## config.mk

```make
export PLATFORM = ihp-sg13g2
export DESIGN_NAME = accel_cmd_sched
export DESIGN_NICKNAME = d
export VERILOG_FILES = /design/src/rtl/accel_cmd_sched.sv
export SDC_FILE = /design/constraint.sdc
export NUM_CORES = 1
export LEC_CHECK = 0
export ABC_CLOCK_PERIOD_IN_PS = 1500
export BUFFER_PORTS_ARGS = -buffer_cell sg13g2_buf_2
export CAP_MARGIN = 20
export CORE_ASPECT_RATIO = 0.7
export CORE_MARGIN = 20
export CORE_UTILIZATION = 48
export CTS_CLUSTER_SIZE = 6
export DETAILED_ROUTE_END_ITERATION = 6
export PLACE_DENSITY_LB_ADDON = 0.15
export SYNTH_ARGS = -nofsm -noshare
export SYNTH_HDL_FRONTEND = slang
export SYNTH_SLANG_ARGS = --single-unit
export TNS_END_PERCENT = 50
```

## constraint.sdc

```tcl
create_clock -name clk -period 1.5 [get_ports clk]
set_input_delay 0.075 -clock clk [delete_from_list [all_inputs] [get_ports clk]]
set_output_delay 0.075 -clock clk [all_outputs]
set_load 0.02 [all_outputs]
```

## src/rtl/accel_cmd_sched.sv

```systemverilog
// Round-robin scheduler sharing one register-mapped add accelerator between
// NUM_REQ requesters: write A, write B, start, wait irq, read, clear, respond.
module accel_cmd_sched #(
  parameter int NUM_REQ = 4,
  parameter int ID_W    = 2,
  parameter int TIMEOUT = 15
) (
  input  logic                   clk,
  input  logic                   rst,
  input  logic [NUM_REQ-1:0]     req_valid,
  input  logic [NUM_REQ*32-1:0]  req_a,
  input  logic [NUM_REQ*32-1:0]  req_b,
  output logic [NUM_REQ-1:0]     req_ready,
  output logic                   resp_valid,
  input  logic                   resp_ready,
  output logic [ID_W-1:0]        resp_id,
  output logic [31:0]            resp_data,
  output logic                   resp_timeout,
  output logic                   busy,
  output logic                   acc_wr_en,
  output logic [3:0]             acc_addr,
  output logic [31:0]            acc_wr_data,
  input  logic [31:0]            acc_rd_data,
  input  logic                   acc_irq
);

  typedef enum logic [2:0] {
    S_IDLE, S_WR_A, S_WR_B, S_START, S_WAIT, S_CLEAR, S_RESP
  } state_t;

  state_t          state_q, state_d;
  logic [ID_W-1:0] rr_ptr_q, rr_ptr_d;
  logic [7:0]      cnt_q, cnt_d;
  logic [31:0]     a_q, a_d;
  logic [31:0]     b_q, b_d;
  logic [ID_W-1:0] id_q, id_d;
  logic            resp_valid_q, resp_valid_d;
  logic [ID_W-1:0] resp_id_q, resp_id_d;
  logic [31:0]     resp_data_q, resp_data_d;
  logic            resp_timeout_q, resp_timeout_d;
  logic            busy_q, busy_d;

  logic            gnt_found;
  logic [ID_W-1:0] gnt_id;
  logic [31:0]     gnt_a, gnt_b;

  // Two passes give the circular search starting at rr_ptr.
  always_comb begin
    gnt_found = 1'b0;
    gnt_id    = '0;
    gnt_a     = '0;
    gnt_b     = '0;
    for (int j = 0; j < NUM_REQ; j++) begin
      if (!gnt_found && req_valid[j] && (j >= int'(rr_ptr_q))) begin
        gnt_found = 1'b1;
        gnt_id    = ID_W'(j);
      end
    end
    for (int j = 0; j < NUM_REQ; j++) begin
      if (!gnt_found && req_valid[j] && (j < int'(rr_ptr_q))) begin
        gnt_found = 1'b1;
        gnt_id    = ID_W'(j);
      end
    end
    for (int j = 0; j < NUM_REQ; j++) begin
      if (ID_W'(j) == gnt_id) begin
        gnt_a = req_a[j*32 +: 32];
        gnt_b = req_b[j*32 +: 32];
      end
    end
  end

  always_comb begin
    state_d        = state_q;
    rr_ptr_d       = rr_ptr_q;
    cnt_d          = cnt_q;
    a_d            = a_q;
    b_d            = b_q;
    id_d           = id_q;
    resp_valid_d   = resp_valid_q;
    resp_id_d      = resp_id_q;
    resp_data_d    = resp_data_q;
    resp_timeout_d = resp_timeout_q;
    req_ready      = '0;
    acc_wr_en      = 1'b0;
    acc_addr       = 4'd0;
    acc_wr_data    = 32'd0;

    case (state_q)
      S_IDLE: begin
        if (gnt_found && !rst) begin
          for (int j = 0; j < NUM_REQ; j++) begin
            req_ready[j] = (ID_W'(j) == gnt_id);
          end
          a_d      = gnt_a;
          b_d      = gnt_b;
          id_d     = gnt_id;
          rr_ptr_d = (int'(gnt_id) == NUM_REQ - 1) ? '0 : gnt_id + 1'b1;
          state_d  = S_WR_A;
        end
      end
      S_WR_A: begin
        acc_wr_en   = 1'b1;
        acc_addr    = 4'd2;
        acc_wr_data = a_q;
        state_d     = S_WR_B;
      end
      S_WR_B: begin
        acc_wr_en   = 1'b1;
        acc_addr    = 4'd3;
        acc_wr_data = b_q;
        state_d     = S_START;
      end
      S_START: begin
        acc_wr_en   = 1'b1;
        acc_addr    = 4'd0;
        acc_wr_data = 32'h1;
        cnt_d       = 8'd0;
        state_d     = S_WAIT;
      end
      S_WAIT: begin
        acc_addr = 4'd1;
        if (acc_irq) begin
          resp_data_d    = acc_rd_data;
          resp_timeout_d = 1'b0;
          resp_id_d      = id_q;
          state_d        = S_CLEAR;
        end else if (cnt_q == 8'(TIMEOUT - 1)) begin
          resp_data_d    = 32'd0;
          resp_timeout_d = 1'b1;
          resp_id_d      = id_q;
          state_d        = S_CLEAR;
        end else begin
          cnt_d = cnt_q + 8'd1;
        end
      end
      // The done clear also drops an irq that arrives after a timeout.
      S_CLEAR: begin
        acc_wr_en    = 1'b1;
        acc_addr     = 4'd0;
        acc_wr_data  = 32'h2;
        resp_valid_d = 1'b1;
        state_d      = S_RESP;
      end
      S_RESP: begin
        if (resp_ready) begin
          resp_valid_d = 1'b0;
          state_d      = S_IDLE;
        end
      end
      default: state_d = S_IDLE;
    endcase

    busy_d = (state_d != S_IDLE);
  end

  always_ff @(posedge clk) begin
    if (rst) begin
      state_q        <= S_IDLE;
      rr_ptr_q       <= '0;
      cnt_q          <= 8'd0;
      a_q            <= 32'd0;
      b_q            <= 32'd0;
      id_q           <= '0;
      resp_valid_q   <= 1'b0;
      resp_id_q      <= '0;
      resp_data_q    <= 32'd0;
      resp_timeout_q <= 1'b0;
      busy_q         <= 1'b0;
    end else begin
      state_q        <= state_d;
      rr_ptr_q       <= rr_ptr_d;
      cnt_q          <= cnt_d;
      a_q            <= a_d;
      b_q            <= b_d;
      id_q           <= id_d;
      resp_valid_q   <= resp_valid_d;
      resp_id_q      <= resp_id_d;
      resp_data_q    <= resp_data_d;
      resp_timeout_q <= resp_timeout_d;
      busy_q         <= busy_d;
    end
  end

  assign resp_valid   = resp_valid_q;
  assign resp_id      = resp_id_q;
  assign resp_data    = resp_data_q;
  assign resp_timeout = resp_timeout_q;
  assign busy         = busy_q;

endmodule

```

Word-level counts from Yosys, hierarchy flattened

Cells that the tools add are included.

Flip-flop bits (word level): 116
Input port bits: 296
Output and inout port bits: 78
Word-level logic and storage cells: 107

$add $sub $neg: 2
$lt $le $gt $ge: 6
Equality and inequality tests: 14
Multiplexer cells: 43
Reduce and logical (&&, ||, !) cells: 31

Operator list:

| kind                                                                                | number |
|---|---|
| 32-bit two-way mux                                                                  | 10 |
| 32-bit case mux with 4 select lines                                                 | 1 |
| 3-bit case mux with 7 select lines                                                  | 1 |
| 2-bit two-way mux                                                                   | 8 |
| 8-bit two-way mux                                                                   | 2 |
| 8-bit case mux with 2 select lines                                                  | 1 |
| 1-bit logical AND                                                                   | 13 |
| 1-bit two-way mux                                                                   | 12 |
| 3-bit two-way mux                                                                   | 4 |
| 3-bit equality test (second input constant)                                         | 3 |
| 8-bit by 1-bit adder with 8-bit output (second input constant)                      | 1 |
| 8-bit by 4-bit equality test with 1-bit output (second input constant)              | 1 |
| 4-bit two-way mux                                                                   | 2 |
| 1-bit logical NOT                                                                   | 7 |
| 3-bit by 2-bit equality test with 1-bit output (second input constant)              | 2 |
| 2-bit inequality test (second input constant)                                       | 3 |
| 2-bit case mux with 3 select lines                                                  | 1 |
| 2-bit AND reduction                                                                 | 3 |
| 2-bit nonzero test                                                                  | 3 |
| 2-bit equality test (first input constant)                                          | 2 |
| 1-bit by 2-bit greater-or-equal comparator with 1-bit output (first input constant) | 2 |
| 1-bit by 2-bit < comparator with 1-bit output (first input constant)                | 2 |
| 4-bit OR reduction                                                                  | 1 |
| 3-bit by 1-bit equality test with 1-bit output (second input constant)              | 1 |
| 10 further kinds                                                                    | 10 |

Depth between registers and ports, before layout

Gate-level depths: netlist of the first run.

Depth after elaboration: 31
Mapped depth: 9
Mapped depth without buffers: 5

Least setup slack after synthesis of the first run

No wires, ideal clock.

Path kind: flip-flop to output port
Start: register state_q[1]
End: output req_ready[0]
Arrival time: 1.075 ns
Required time: 1.425 ns
Setup slack: 0.350 ns
Cell stages (with the launch flop): 9
Buffers on the path: 4
Cells stage by stage: dfrbpq_1 -> buf_8 -> or2_1 -> buf_2 -> or4_1 -> buf_4 -> buf_8 -> or3_1 -> nor2_1

Longest elaborated chain between the ends: 2

RTL lines:

| what                   | line | text |
|---|---|---|
| from (decl)            | 31   | `state_t state_q, state_d;` |
| from (signal assigned) | 171  | `state_q <= state_d;` |
| 3-bit logical NOT      | 89   | `case (state_q)` |
| 4-bit two-way mux      | 89   |  |
| to (decl)              | 13   | `output logic [NUM_REQ-1:0] req_ready,` |

No other way between the ends.

Worst setup path in the final report of the first run

Start: register state_q[2]
End: output acc_wr_data[10]

Longest elaborated chain between the ends: 2
Elaborated cells between the ends (all ways): 5
Classes of those cells: 4 x eq/ne; 1 x mux

RTL lines:

| what                                        | line | text |
|---|---|---|
| 3-bit equality test (tied with other cells) | 89   |  |
| 32-bit case mux with 4 select lines *       | 89   |  |
| to (decl)                                   | 22   | `output logic [31:0] acc_wr_data,` |

Every way passes the cells marked *; elsewhere a longest branch is shown, timed or not.

==> summary by stage, run 1 <==
Power
The post-route total power is 0.0120 W. The fraction of power consumed by combinational cells is 0.206. For this design the static power due to leakage is 394 nW. The power share of the sequential group is 0.413.

The cell internal power dissipation is 0.00913 W. The worst IR drop on VDD is 22200 uV. The power per unit of standard cell area is 524 nW/um^2.

The switching power total is 0.00289 W. The part of the power in the clock network is 0.382. The share of total power consumed by net switching is 0.240.

Logic synthesis
The area share of the largest cell type after synthesis is 0.470. sg13g2_a22oi_1 is the most common cell in the netlist. The number of different library cells used by synthesis comes to 32. The cell area that synthesis handed to floorplanning was 12100 um^2. The largest area contributor in the netlist is sg13g2_dfrbpq_1. By count the netlist is led by sg13g2_a22oi_1 (159), sg13g2_dfrbpq_1 (116), sg13g2_nand2b_1 (103), sg13g2_a221oi_1 (65), sg13g2_nand2_1 (46).

The average footprint of a synthesized cell is 16.3 um^2. The post-synthesis sequential area ratio is 0.470. For this run, the number of Yosys warnings is 1. The flop and latch count out of synthesis is 116. In the post-synthesis netlist, the biggest area contributors are sg13g2_dfrbpq_1 (47%), sg13g2_a22oi_1 (14%), sg13g2_a221oi_1 (7.8%).

The count of mapped cells out of synthesis is 744. In the synthesized netlist the dominant register cell turns out to be sg13g2_dfrbpq_1.

Clock tree
The clock transition at the registers of the reported paths is 0.03 ns. The TritonCTS clock tree is built. The source-to-sink clock delay at the later pin of the worst-skew pair is 0.37 ns. Counting along the longest clock path gives a buffer depth of 3. The H-tree depth is 5. The total CTS buffers is 49. The root buffer selected by CTS is sg13g2_buf_8. The clock sink count is 116.

Finish
For this run, the post-layout net count is 1922. The layout cell share with drive strength beyond 1 is 0.296. The layout overhead on the synthesized area is 89.7%. The count of cells in the finished layout, fillers not included, comes to 1637. The final design area excluding fillers is 23000 um^2.

Timing
The setup violation total in the final timing report is 20. The minimum clock period after layout is 1.54 ns. The count of final hold-check violations was 2. Between clock sinks in the finished design, the worst skew comes to 0.00582 ns. The number of max-fanout violations in the final report is 1. The final-report max-slew violation count was 0. The tightest hold margin is -0.00851 ns. The slew at the pin closest to its max-slew limit is 0.290 ns. The final worst slack is -0.0438 ns. The headroom to the max-slew limit is 0.884. Setup repair after global routing could not meet its margin everywhere. The fraction of the cycle the final worst path needs is 1.03. The achievable frequency is 0.648 GHz.

Setup total negative slack on the finished layout was measured at -0.340 ns.

Drt
The via count normalized by instance count is 7.03. Once detail routing completed, the nets flagged for antenna violations numbered 0. Dividing the detail-routed wire length by the instance count gives 40.4 um. The final route contains 11503 vias.

Wires add up to 66200 um. In the routed design, unresolved DRC markers number 0. The iteration count of the initial detailed-routing pass is 5.

In this run, the number of DRC markers left after iteration 0 of detailed routing was 1721.

Die
The starting density of the core is 0.498. The chip width is 230 um. The area enclosed by the die boundary is 39700 um^2. The die is 173 um tall.

Row generation in the floorplan step produced 34 rows. The core region is 24300 um^2. The tap cell instance count is 0. The total I/O pin count is 374.

Place
The half-perimeter wire length of the detailed placement result is 31600 um. The global placer's final weighted congestion is 0.636. Once placement completed, the tool counted placed cells totaling 1280. In this run the cell area measured after placement is 16500 um^2. In this run the tool buffered the top-level ports with 371 buffer cells.

Critical path
The worst setup path is launched from a flop. Counting cells, the worst reg-to-reg path comes to 7. The critical path starts at state_q[2]. Data on the critical path arrives at its endpoint at 1.47 ns. In this run the critical register-to-register path is captured at a_q[9]. The classification of the worst setup path is flop to output pin. The maximum fanout count along the critical path is 7. The reg-to-reg critical path startpoint is rr_ptr_q[0]. The worst setup path is captured at an output pin. The worst endpoint required time is 1.42 ns. The reg2reg setup slack is -0.02 ns. The endpoint of the worst setup timing path is acc_wr_data[10].

Job
The max-capacitance violation count is 0.

GRT
The via count of the first global-routing pass is 10145. The pin count of the biggest net entering global routing is 17. For this run, the total global-route usage over all layers was measured as 0.189. The first global-routing pass estimated 83600 um of wire. The number of antenna violations at the first check in global routing was 1. The total global routing overflow is 0.

Status
The run finished, with violations left. The checks that failed: negative hold slack, max-fanout violations, negative setup slack.

Hold path
In this run the worst hold path is classified as primary input to flop.
==> cell usage in the layout (no fill, tap or decap), types with 5 or more instances in the layout <==
cell type	netlist	routed
sg13g2_and2_1	7	7
sg13g2_a21oi_1	18	17
sg13g2_buf_8	12	45
sg13g2_nand2b_1	103	103
sg13g2_tiehi	1	116
sg13g2_buf_1	26	98
sg13g2_or2_1	5	5
sg13g2_buf_2	37	396
sg13g2_nor2b_1	7	7
sg13g2_nand2_1	46	45
sg13g2_nor2_1	15	13
sg13g2_buf_4	10	13
sg13g2_dlygate4sd3_1	0	281
sg13g2_a221oi_1	65	65
sg13g2_o21ai_1	42	42
sg13g2_buf_16	0	16
sg13g2_nand3_1	5	5
sg13g2_a21o_1	5	5
sg13g2_a22oi_1	159	159
sg13g2_dfrbpq_1	116	113
sg13g2_inv_1	38	47
==> cell families (layout without fill, tap and decap cells) <==
group / after synthesis / after routing / share of synthesized area
AO/OA/AOI/OAI: 289 / 289 / 0.271
XOR/XNOR: 5 / 5 / 0.00600
buffers and inverters: 123 / 899 / 0.0959
flip-flops: 116 / 116 / 0.470
multiplexers: 3 / 3 / 0.00450
other: 2 / 119 / 0.00120
AND/OR/NAND/NOR: 206 / 206 / 0.152
==> critical path: stages, from the launching register on <==
cell and delay [ns]:
sg13g2_dfrbpq_1 0.25, sg13g2_nand2b_1 0.18, sg13g2_nor2_2 0.12, sg13g2_buf_8 0.12, sg13g2_buf_4 0.12, sg13g2_a22oi_1 0.16
sg13g2_inv_2 0.07, sg13g2_buf_8 0.08
==> worst min path at each step <==
stage	cells after the start	end	from	slack, ns
after floorplan	2	resp_data[0]	acc_rd_data[0]	0.17
after global placement	3	resp_data[21]	acc_rd_data[21]	0.23
after detailed placement	3	resp_data[29]	acc_rd_data[29]	0.24
after CTS	3	b_q[22]	req_b[54]	-0.03
after global routing	3	a_q[3]	req_a[3]	0.006
final	3	a_q[1]	req_a[33]	-0.009
==> cell type report <==
type | count | area [um^2]
clock inverters | 12 | 65.3
flip-flops and latches | 116 | 5690
diodes | 1 | 5.44
repair buffers | 800 | 9360
inverters | 38 | 212
multi-input cells | 503 | 5260
tie cells | 118 | 856
clock buffers | 49 | 1500
fillers | 480 | 1350
==> state kept, by name, summed over array words and instances (netlist names) <==
name	cells
busy	1
b_q	32
resp_timeout	1
a_q	32
id_q	2
rr_ptr_q	2
state_q	3
cnt_q	8
resp_id	2
resp_valid	1
resp_data	32
==> repair_timing <==
action / in CTS / in global routing
gates cloned: 0 / 0
endpoints found under the hold margin: 101 / 12
hold buffers: 270 / 12
endpoints found under the setup margin: 33 / 87
resized for setup: 8 / 38
pin swaps: 2 / 8
setup buffers: 4 / 11
==> per-stage QoR <==
step / utilization / setup slack (ns)
2_1_floorplan: - / 0.350
3_3_place_gp: 0.678 / 0.202
3_5_place_dp: 0.678 / 0.178
4_1_cts: 0.926 / 0.00655
5_1_grt: 0.944 / -0.0920
6_report: 0.944 / -0.0438
==> power groups by stage <==
stage,clock network [W],registers (W),logic [W]
5_1_grt,0.00471,0.00497,0.00257
3_3_place_gp,0,0.00492,0.00157
4_1_cts,0.00445,0.00490,0.00206
3_5_place_dp,0,0.00493,0.00160
6_report,0.00459,0.00496,0.00247
2_1_floorplan,0,0.00488,0.000943
==> routing by layer <==
metal | up-vias | routed length (um) | GRT usage
Metal1 | 4514 | - | -
Metal2 | 5387 | 29100 | 0.480
Metal3 | 1531 | 24200 | 0.254
Metal4 | 71 | 12500 | 0.0476
Metal5 | - | 380 | 0.000795
Power figures use the tool's default switching activity.
==> run 2: changes to the inputs <==
- ABC_CLOCK_PERIOD_IN_PS: 1500 -> 2000
- CORE_UTILIZATION: 48 -> 52
- clock period: 1.5 -> 2 ns (I/O delays scaled with it)
==> run 2 against run 1 <==
Effect of this change: the run now fails in clock tree synthesis; synthesized cell count is the same; area after synthesis is the same.
==> summary by stage, run 2 <==
Clock tree
CTS placed an instance of sg13g2_buf_8 at the clock tree root. The total CTS buffers came to 49 (unchanged). The hold-fix buffer count after cts is 267 (-1.1%). The clock sink count is 116 (unchanged). The maximum count of clock buffers along a single path is 3 (unchanged). The post-CTS resize count came to 0 (-8).

The post-CTS setup-driven buffer insertion count was 0 (-4). The H-tree depth is 5 (unchanged).

Logic synthesis
The post-synthesis sequential area ratio was 0.470 (unchanged). The dominant register cell in the synthesized netlist is sg13g2_dfrbpq_1. In the synthesized netlist, the cells that appear most often are sg13g2_a22oi_1 (159), sg13g2_dfrbpq_1 (116), sg13g2_nand2b_1 (103), sg13g2_a221oi_1 (65), sg13g2_nand2_1 (46). Yosys attributes the largest share of cell area to sg13g2_dfrbpq_1 (47%), sg13g2_a22oi_1 (14%), sg13g2_a221oi_1 (7.8%). The warning count from the yosys run is 1 (unchanged).

sg13g2_a22oi_1 is the most common cell in the netlist. The count of different cell masters after synthesis is 32 (unchanged). The mapped cell area is 12100 um^2 (unchanged). The average footprint of a synthesized cell was 16.3 um^2 (unchanged). The count of mapped cells out of synthesis was 744 (unchanged). The area share of the largest cell type after synthesis is 0.470 (unchanged). The flop and latch count out of synthesis is 116 (unchanged). The biggest area contributor in the post-synthesis netlist is sg13g2_dfrbpq_1.

Status
The last stage reached is clock tree synthesis. The run stopped with a tool error. The first error in the log reads "[ERROR DPL-0033] detailed placement checks failed during check placement".

Die
The height of the die is 168 um (-3.0%). The standard-cell row count is 33 (-2.9%). The chip width was 222 um (-3.2%). The starting density of the core is 0.533 (+0.0354). The total I/O pin count is 374 (unchanged).

Place
The area of placed instances came to 16300 um^2 (-1.1%). The global placer's final weighted congestion is 0.613 (-3.6%). The half-perimeter wire length of the detailed placement result was 31300 um (-0.94%). The number of input and output port buffers inserted is 371 (unchanged).
run 2: cell counts after synthesis:
Identical to the previous run, type by type.
run 2: kinds of logic after synthesis:
family	after synthesis	synth area share
buffers and inverters	123	0.0959
DFF	116	0.470
xor gates and xnor gates	5	0.00600
AOI/OAI and AO/OA	289	0.271
muxes	3	0.00450
other	2	0.00120
and+or+nand+nor	206	0.152
run 2: stage by stage:
step / utilization / worst slack, ns / hold slack [ns] / std cells
3_5_place_dp: 0.718 / 0.453 / 0.262 / 1268
3_3_place_gp: 0.718 / 0.514 / 0.259 / 1268
2_1_floorplan: - / 0.825 / 0.196 / 860
==> run 3: changes to the inputs <==
- CORE_ASPECT_RATIO: 0.7 -> not set
- CORE_UTILIZATION: 52 -> 40
- CTS_CLUSTER_SIZE: 6 -> not set
==> run 3 against run 2 <==
Effect of this change: the flow now finishes, with violations (max-fanout violations).
==> summary by stage, run 3 (synthesis results as in run 1) <==
Status
The flow ran to the end, but the final reports show violations. The final reports fail on max-fanout violations.

Drt
The first TritonRoute pass finished after 5 iterations. For this block, the via count after detailed routing is 9398. After detailed routing, the number of vias per cell comes to 5.87.

The routed wirelength normalized by instance count is 31.1 um. The violation count after the first detailed-route iteration is 781. In the routed design, unresolved DRC markers number 0. The final antenna-violating net count is 0. The sum of routed wire length over all layers is 49800 um.

Power
The cell internal power dissipation is 0.00691 W. The part of the power in the clock network is 0.380. The switching power total is 0.00188 W.

The share of total power consumed by net switching is 0.214. The leakage power summed over all cells is 697 nW. The worst IR drop on VDD is 15000 uV. In this run the power density over the cells is 394 nW/um^2. The share of total power dissipated in sequential elements is 0.419. The fraction of power consumed by combinational cells is 0.200.

Critical path
Walking the worst path, the cells encountered are buf_1 -> nand2b_1 -> a21o_1 -> a21oi_1 -> buf_8 -> buf_1 -> buf_2 -> a22oi_1 -> dlygate4sd3_1 -> a22oi_1. In this design, the stage delay of the slowest critical-path cell is 0.42 ns. The critical-path cell with the highest stage delay is sg13g2_dlygate4sd3_1. The classification of the worst setup path is flop to flop. The number of cells on the worst reg-to-reg path is 10. STA puts the critical path data arrival time at 2.14 ns. STA puts the critical path data required time at 2.23 ns. The worst setup path is launched from a flop.

The reg-to-reg critical path startpoint is rr_ptr_q[1]. The element type at the critical path end is a flop. Along the worst path, the maximum fanout reaches 8. For flop-to-flop paths, the worst setup slack is 0.1 ns. The capturing point of the worst reg2reg path is b_q[5].

Timing
The headroom to the max-slew limit is 0.865. The setup violation total in the final timing report is 0. The clock skew after layout is 0.00667 ns. The fraction of the cycle the final worst path needs is 0.952. The slew at the pin closest to its max-slew limit is 0.338 ns.

The number of max-fanout violations in the final report is 1. Across all setup checks in the final design, the least slack found is 0.0951 ns. The count of final hold-check violations is 0.

The minimum clock period after layout is 1.90 ns. The tightest hold margin is 0.00527 ns. Setup repair after global routing could not meet its margin everywhere. The final-report max-slew violation count is 0. The achievable frequency is 0.525 GHz.

Finish
The final core utilization is 0.756. The layout cell share with drive strength beyond 1 is 0.279. Relative to the synthesized area, the layout overhead comes to 84.1%. The number of standard cells in the final layout excluding fillers is 1600. In the layout the commonest cells are sg13g2_buf_2 (387), sg13g2_dlygate4sd3_1 (267), sg13g2_a22oi_1 (159), sg13g2_dfrbpq_1 (116), sg13g2_tiehi (116).

The number of antenna diodes in the final layout is 0. The finished cells cover 22300 um^2. The layout has 1157 filler cells. Leaving out fill and tap cells, the most frequent cell in the layout is sg13g2_buf_2. The number of nets in the layout is 1886.

Clock tree
The source-to-sink clock delay at the later pin of the worst-skew pair is 0.36 ns. The total CTS buffers came to 49 (unchanged). The clock sink count is 116 (unchanged). The TritonCTS clock tree is built. After clock tree synthesis, the clock-pin slew on the worst setup and hold paths is 0.02 ns. The maximum count of clock buffers along a single path is 3 (unchanged). The root buffer selected by CTS is sg13g2_buf_8. The H-tree depth was 5 (unchanged).

Place
The half-perimeter wire length of the detailed placement result is 32500 um (+3.7%). The global placer's final weighted congestion was 0.650 (+6.1%). The area of placed instances is 16300 um^2 (+0.11%). The cell count after placement was 1272 (+0.32%). The pre-CTS worst setup slack is 0.381 ns (-0.0721 ns). The number of input and output port buffers inserted is 371 (unchanged).

GRT
The via count of the first global-routing pass is 9410. The pin count of the biggest net entering global routing is 17. The Metal3 demand-to-capacity share in global routing is 0.209. The Metal4 usage is 0.0146. The number of antenna violations at the first check in global routing is 0. The total global routing track utilization is 0.141. Metal2 is the most crowded layer. The wire length of the first global-routing pass is 71700 um. In the global route stage, Metal2 resource usage came out at 0.361. Global routing finished with a remaining overflow of 0.

Hold path
The beginning of the worst hold path is req_a[66]. The path class of the tightest hold or removal check is primary input to flop. The worst hold path terminates at a_q[2]. The cell count of the worst hold path is 3.

Die
The height of the die came to 214 um (+28%). The chip width is 214 um (-3.8%). The total I/O pin count came to 374 (unchanged).

The area enclosed by the die boundary is 45800 um^2. The region available for standard cell placement spans 29500 um^2. The starting density of the core is 0.410 (-0.123).

For this floorplan the total number of well-tap instances is 0. The standard-cell row count was 45 (+36%).

Job
The tool flagged a number of max-cap violations equal to 0.
[run 3: stage by stage]
step	TNS (ns)	power, W
2_1_floorplan	0	0.00436
3_3_place_gp	0	0.00486
3_5_place_dp	0	0.00488
4_1_cts	0	0.00869
5_1_grt	-0.0111	0.00908
6_report	0	0.00879
[run 3: worst max-delay path by stage]
stage | from | end | cells past startpoint | slack (ns)
2_1_floorplan | state_q[1] | req_ready[0] | 8 | 0.82
3_3_place_gp | req_valid[2] | a_q[25] | 9 | 0.51
3_5_place_dp | state_q[1] | acc_wr_data[14] | 9 | 0.38
4_1_cts | rr_ptr_q[1] | a_q[6] | 10 | 0.02
5_1_grt | state_q[1] | acc_wr_data[18] | 9 | -0.01
6_report | rr_ptr_q[1] | b_q[5] | 10 | 0.1
[run 3: timing repair]
action                     in CTS  in global routing
resized for setup               1                 10
setup buffers                   0                  0
pin swaps                       0                  0
setup endpoints to repair       2                 39
hold endpoints to repair       97                  0
hold buffers                  267                  0
[run 3: cell type report]
class                           count  area, um^2  area share
Clock buffer                       49        1500      0.0675
Inverter                           38         207     0.00929
Multi-Input combinational cell    503        5250       0.236
Tie cell                          118         856      0.0384
Clock inverter                     12        65.3     0.00293
Sequential cell                   116        5680       0.255
Timing Repair Buffer              764        8710       0.391
[run 3: worst max-delay path: cells and delay by family, from the launching register on]
kind	cells	cell delay (ns)
AO/OA/AOI/OAI	4	0.41
AND/OR/NAND/NOR	1	0.10
flip-flops	1	0.17
buffers and inverters	5	1.09
[run 3: per-layer routing]
layer / wire length [um] / up-vias
Metal1: - / 4447
Metal2: 24300 / 4347
Metal3: 20900 / 596
Metal4: 4550 / 8
Metal5: 25 / -
[run 3: power groups by stage]
stage | registers [W] | clock network (W) | logic [W]
2_1_floorplan | 0.00366 | 0 | 0.000707
3_3_place_gp | 0.00370 | 0 | 0.00117
3_5_place_dp | 0.00370 | 0 | 0.00118
4_1_cts | 0.00368 | 0.00335 | 0.00165
5_1_grt | 0.00371 | 0.00349 | 0.00188
6_report | 0.00368 | 0.00334 | 0.00176
==> run 4: changes to the inputs <==
- GPL_TIMING_DRIVEN: not set -> 0
- REMOVE_ABC_BUFFERS: not set -> 1
==> run 4 against run 3 <==
Effect of this change: the run still ends with max-fanout violations unresolved; critical endpoint is now a_q[31]; non-clock buffer count fell by 4; setup slack got worse by 0.053 ns; clock power barely moved; die area did not move; via count rose by 4.4%; global-route usage rose by 0.37 points; highest routed layer unchanged; critical path type unchanged; sequential share of layout area rose by 0.050 points; critical path depth fell by 1; largest power group unchanged; first-iteration DRC count rose by 22%; count of clock-buffer cells in the layout did not move.
==> summary by stage, run 4 (synthesis results as in run 1) <==
Finish
The library cell used most frequently in the layout, excluding fill and tap cells, is sg13g2_buf_2. The number of filler cells placed in the layout came to 1158 (+0.086%). The final antenna diode count is 0 (unchanged). The number of nets in the layout was 1882 (-0.21%). The layout overhead on the synthesized area is 83.8%.

The layout cell share with drive strength beyond 1 is 0.279 (about the same). In the layout the commonest cells are sg13g2_buf_2 (387), sg13g2_dlygate4sd3_1 (269), sg13g2_a22oi_1 (159), sg13g2_dfrbpq_1 (116), sg13g2_tiehi (116).

Timing
The number of max-fanout violations in the final report came to 1 (unchanged). The fraction of the cycle the final worst path needs is 0.979 (+0.0263). The setup violation total in the final timing report is 0 (unchanged).

Setup repair after global routing could not meet its margin everywhere. The count of final hold-check violations is 0 (unchanged). The slew at the pin closest to its max-slew limit was 0.317 ns (-0.0203 ns). The aggregate negative setup slack was 0 ns (unchanged). The minimum clock period after layout is 1.96 ns (+0.0525 ns). The final-report max-slew violation count was 0 (unchanged). The final worst slack came to 0.0425 ns (-0.0525 ns). The clock skew after layout is 0.00602 ns (-0.000655 ns). The achievable frequency is 0.511 GHz (-2.7%). The headroom to the max-slew limit was 0.873 (+0.00809).

Die
The tap cell instance count is 0 (unchanged). The height of the die was 214 um (unchanged). The area enclosed by the die boundary is 45800 um^2 (unchanged).

The total I/O pin count is 374 (unchanged). The core region area is 29500 um^2 (unchanged). The starting density of the core is 0.410 (unchanged). The chip width is 214 um (unchanged).

The standard-cell row count came to 45 (unchanged).

Place
The number of input and output port buffers inserted is 371 (unchanged). The half-perimeter wire length of the detailed placement result is 32700 um (+0.58%). The global placer's final weighted congestion is 0.645 (-0.75%).

The pre-CTS worst setup slack is -0.00164 ns (-0.382 ns).

GRT
The Metal3 demand-to-capacity share in global routing is 0.221 (+0.0118). The total global routing track utilization is 0.145 (+0.00370). The Metal4 usage came to 0.0122 (-0.00234). The total global routing overflow is 0 (unchanged). The number of antenna violations at the first check in global routing came to 0 (unchanged).

The most crowded layer after global routing is Metal2. The Metal2 usage is 0.365 (+0.00400). The wire length of the first global-routing pass was 73700 um (+2.8%). The via count of the first global-routing pass is 9584 (+1.8%). The pin count of the biggest net entering global routing came to 17 (unchanged).

Critical path
In this run the critical register-to-register path is captured at a_q[31]. The dominant delay contributor by cell family on the critical path is buffers and inverters. The worst setup path is launched from a flop.

The reg2reg setup slack is 0.04 ns (-0.05 ns). The beginning of the critical path is state_q[0]. The maximum fanout count along the critical path is 8 (unchanged).

The worst setup path is captured at a flop. The number of logic stages on the critical path including buffering is 9 (-1). The arrival time of data at the critical path endpoint is 2.19 ns (+0.05 ns).

Walking the worst path, the cells encountered are buf_2 -> or2_2 -> or4_2 -> buf_2 -> buf_1 -> buf_1 -> a221oi_1 -> dlygate4sd3_1 -> a22oi_1. The path depth of the worst reg2reg path is 9 (-1). The delay of the slowest cell on the worst path is 0.42 ns (about the same).

The classification of the worst setup path is flop to flop. The critical-path cell with the highest stage delay is sg13g2_dlygate4sd3_1. The critical path buffer and inverter count is 5 (unchanged). The endpoint of the worst setup timing path is a_q[31].

The reg-to-reg critical path startpoint is state_q[0]. The worst endpoint required time is 2.24 ns (about the same).

Drt
The routed wirelength normalized by instance count is 33.5 um (+7.5%). The sum of routed wire length over all layers is 53400 um (+7.2%). The iteration count of the initial detailed-routing pass is 4 (-1). The violation count after the first detailed-route iteration is 950 (+22%). The via count is 9809 (+4.4%). The via count normalized by instance count is 6.15 (+4.6%).

The final antenna-violating net count was 0 (unchanged). The remaining routing DRC violations is 0 (unchanged).

Status
The final reports fail on max-fanout violations. The flow ran to the end, but the final reports show violations.

Job
The max-capacitance violation count is 0 (unchanged).

Clock tree
The tree is rooted in a sg13g2_buf_8. The TritonCTS clock tree is built. The clock sink count was 116 (unchanged). The clock transition at the registers of the reported paths is 0.02 ns (about the same). The maximum count of clock buffers along a single path is 3 (unchanged). The H-tree depth is 5 (unchanged). The source-to-sink clock delay at the later pin of the worst-skew pair is 0.37 ns (about the same). The total CTS buffers is 49 (unchanged).

Power
The post-route total power was 0.00870 W (-0.97%). The worst IR drop on VDD is 11400 uV (-24%). The leakage power summed over all cells is 700 nW (+0.46%).

The power per unit of standard cell area is 391 nW/um^2 (-0.77%).

Hold path
The beginning of the worst hold path is req_a[76]. The path class of the tightest hold or removal check is primary input to flop.
==> run 4: worst min-delay path by stage <==
stage	end	slack, ns	cells after the start
after floorplan	busy	0.15	1
after global placement	resp_data[23]	0.26	3
after detailed placement	resp_data[23]	0.26	3
after CTS	b_q[9]	-0.03	3
after global routing	b_q[19]	0.002	3
final	a_q[12]	0.02	3
==> run 4: worst reg2reg max path: stages, from the launching register on <==
cell and delay, ns:
sg13g2_dfrbpq_1 0.20, sg13g2_buf_2 0.12, sg13g2_or2_2 0.18, sg13g2_or4_2 0.28, sg13g2_buf_2 0.12, sg13g2_buf_1 0.13, sg13g2_buf_1 0.17, sg13g2_a221oi_1 0.15
sg13g2_dlygate4sd3_1 0.42, sg13g2_a22oi_1 0.05
==> run 4: through the flow <==
| stage | util | area [um^2] | hold slack (ns) | cells |
|---|---|---|---|---|
| finish | 0.754 | 22200 | 0.0155 | 1596 |
| global route | 0.754 | 22200 | 0.00150 | 1596 |
| CTS | 0.751 | 22100 | -0.0293 | 1594 |
| detailed placement | 0.551 | 16200 | 0.265 | 1267 |
| global placement | 0.521 | 15400 | 0.260 | 1146 |
| floorplan | - | 12000 | 0.153 | 775 |
==> run 4: routing by layer <==
metal	part of all wire	routed length, um
Metal5	0.00066	35
Metal4	0.098	5250
Metal3	0.42	22400
Metal2	0.48	25700
==> run 4: power breakdown <==
part	internal (W)	switching [W]	total, W
combinational	0.000864	0.000827	0.00169
clock	0.00238	0.000952	0.00334
sequential	0.00356	0.000114	0.00367
total	0.00681	0.00189	0.00870
==> run 4: area by class of cell <==
| cell class | count | area, um^2 | area share |
|---|---|---|---|
| Timing Repair Buffer | 760 | 8670 | 0.390 |
| Inverter | 38 | 207 | 0.00930 |
| Multi-Input combinational cell | 503 | 5250 | 0.236 |
| Clock buffer | 49 | 1500 | 0.0677 |
| Sequential cell | 116 | 5680 | 0.256 |
| Tie cell | 118 | 856 | 0.0385 |
| Clock inverter | 12 | 65.3 | 0.00294 |
==> run 4: timing repair <==
| item | CTS | global route |
|---|---|---|
| endpoints found under the hold margin | 100 | 3 |
| setup buffers | 0 | 1 |
| hold buffers | 266 | 3 |
| resized for setup | 1 | 21 |
| cloned | 0 | 0 |
| setup endpoints to repair | 4 | 62 |
| pin swaps | 0 | 1 |
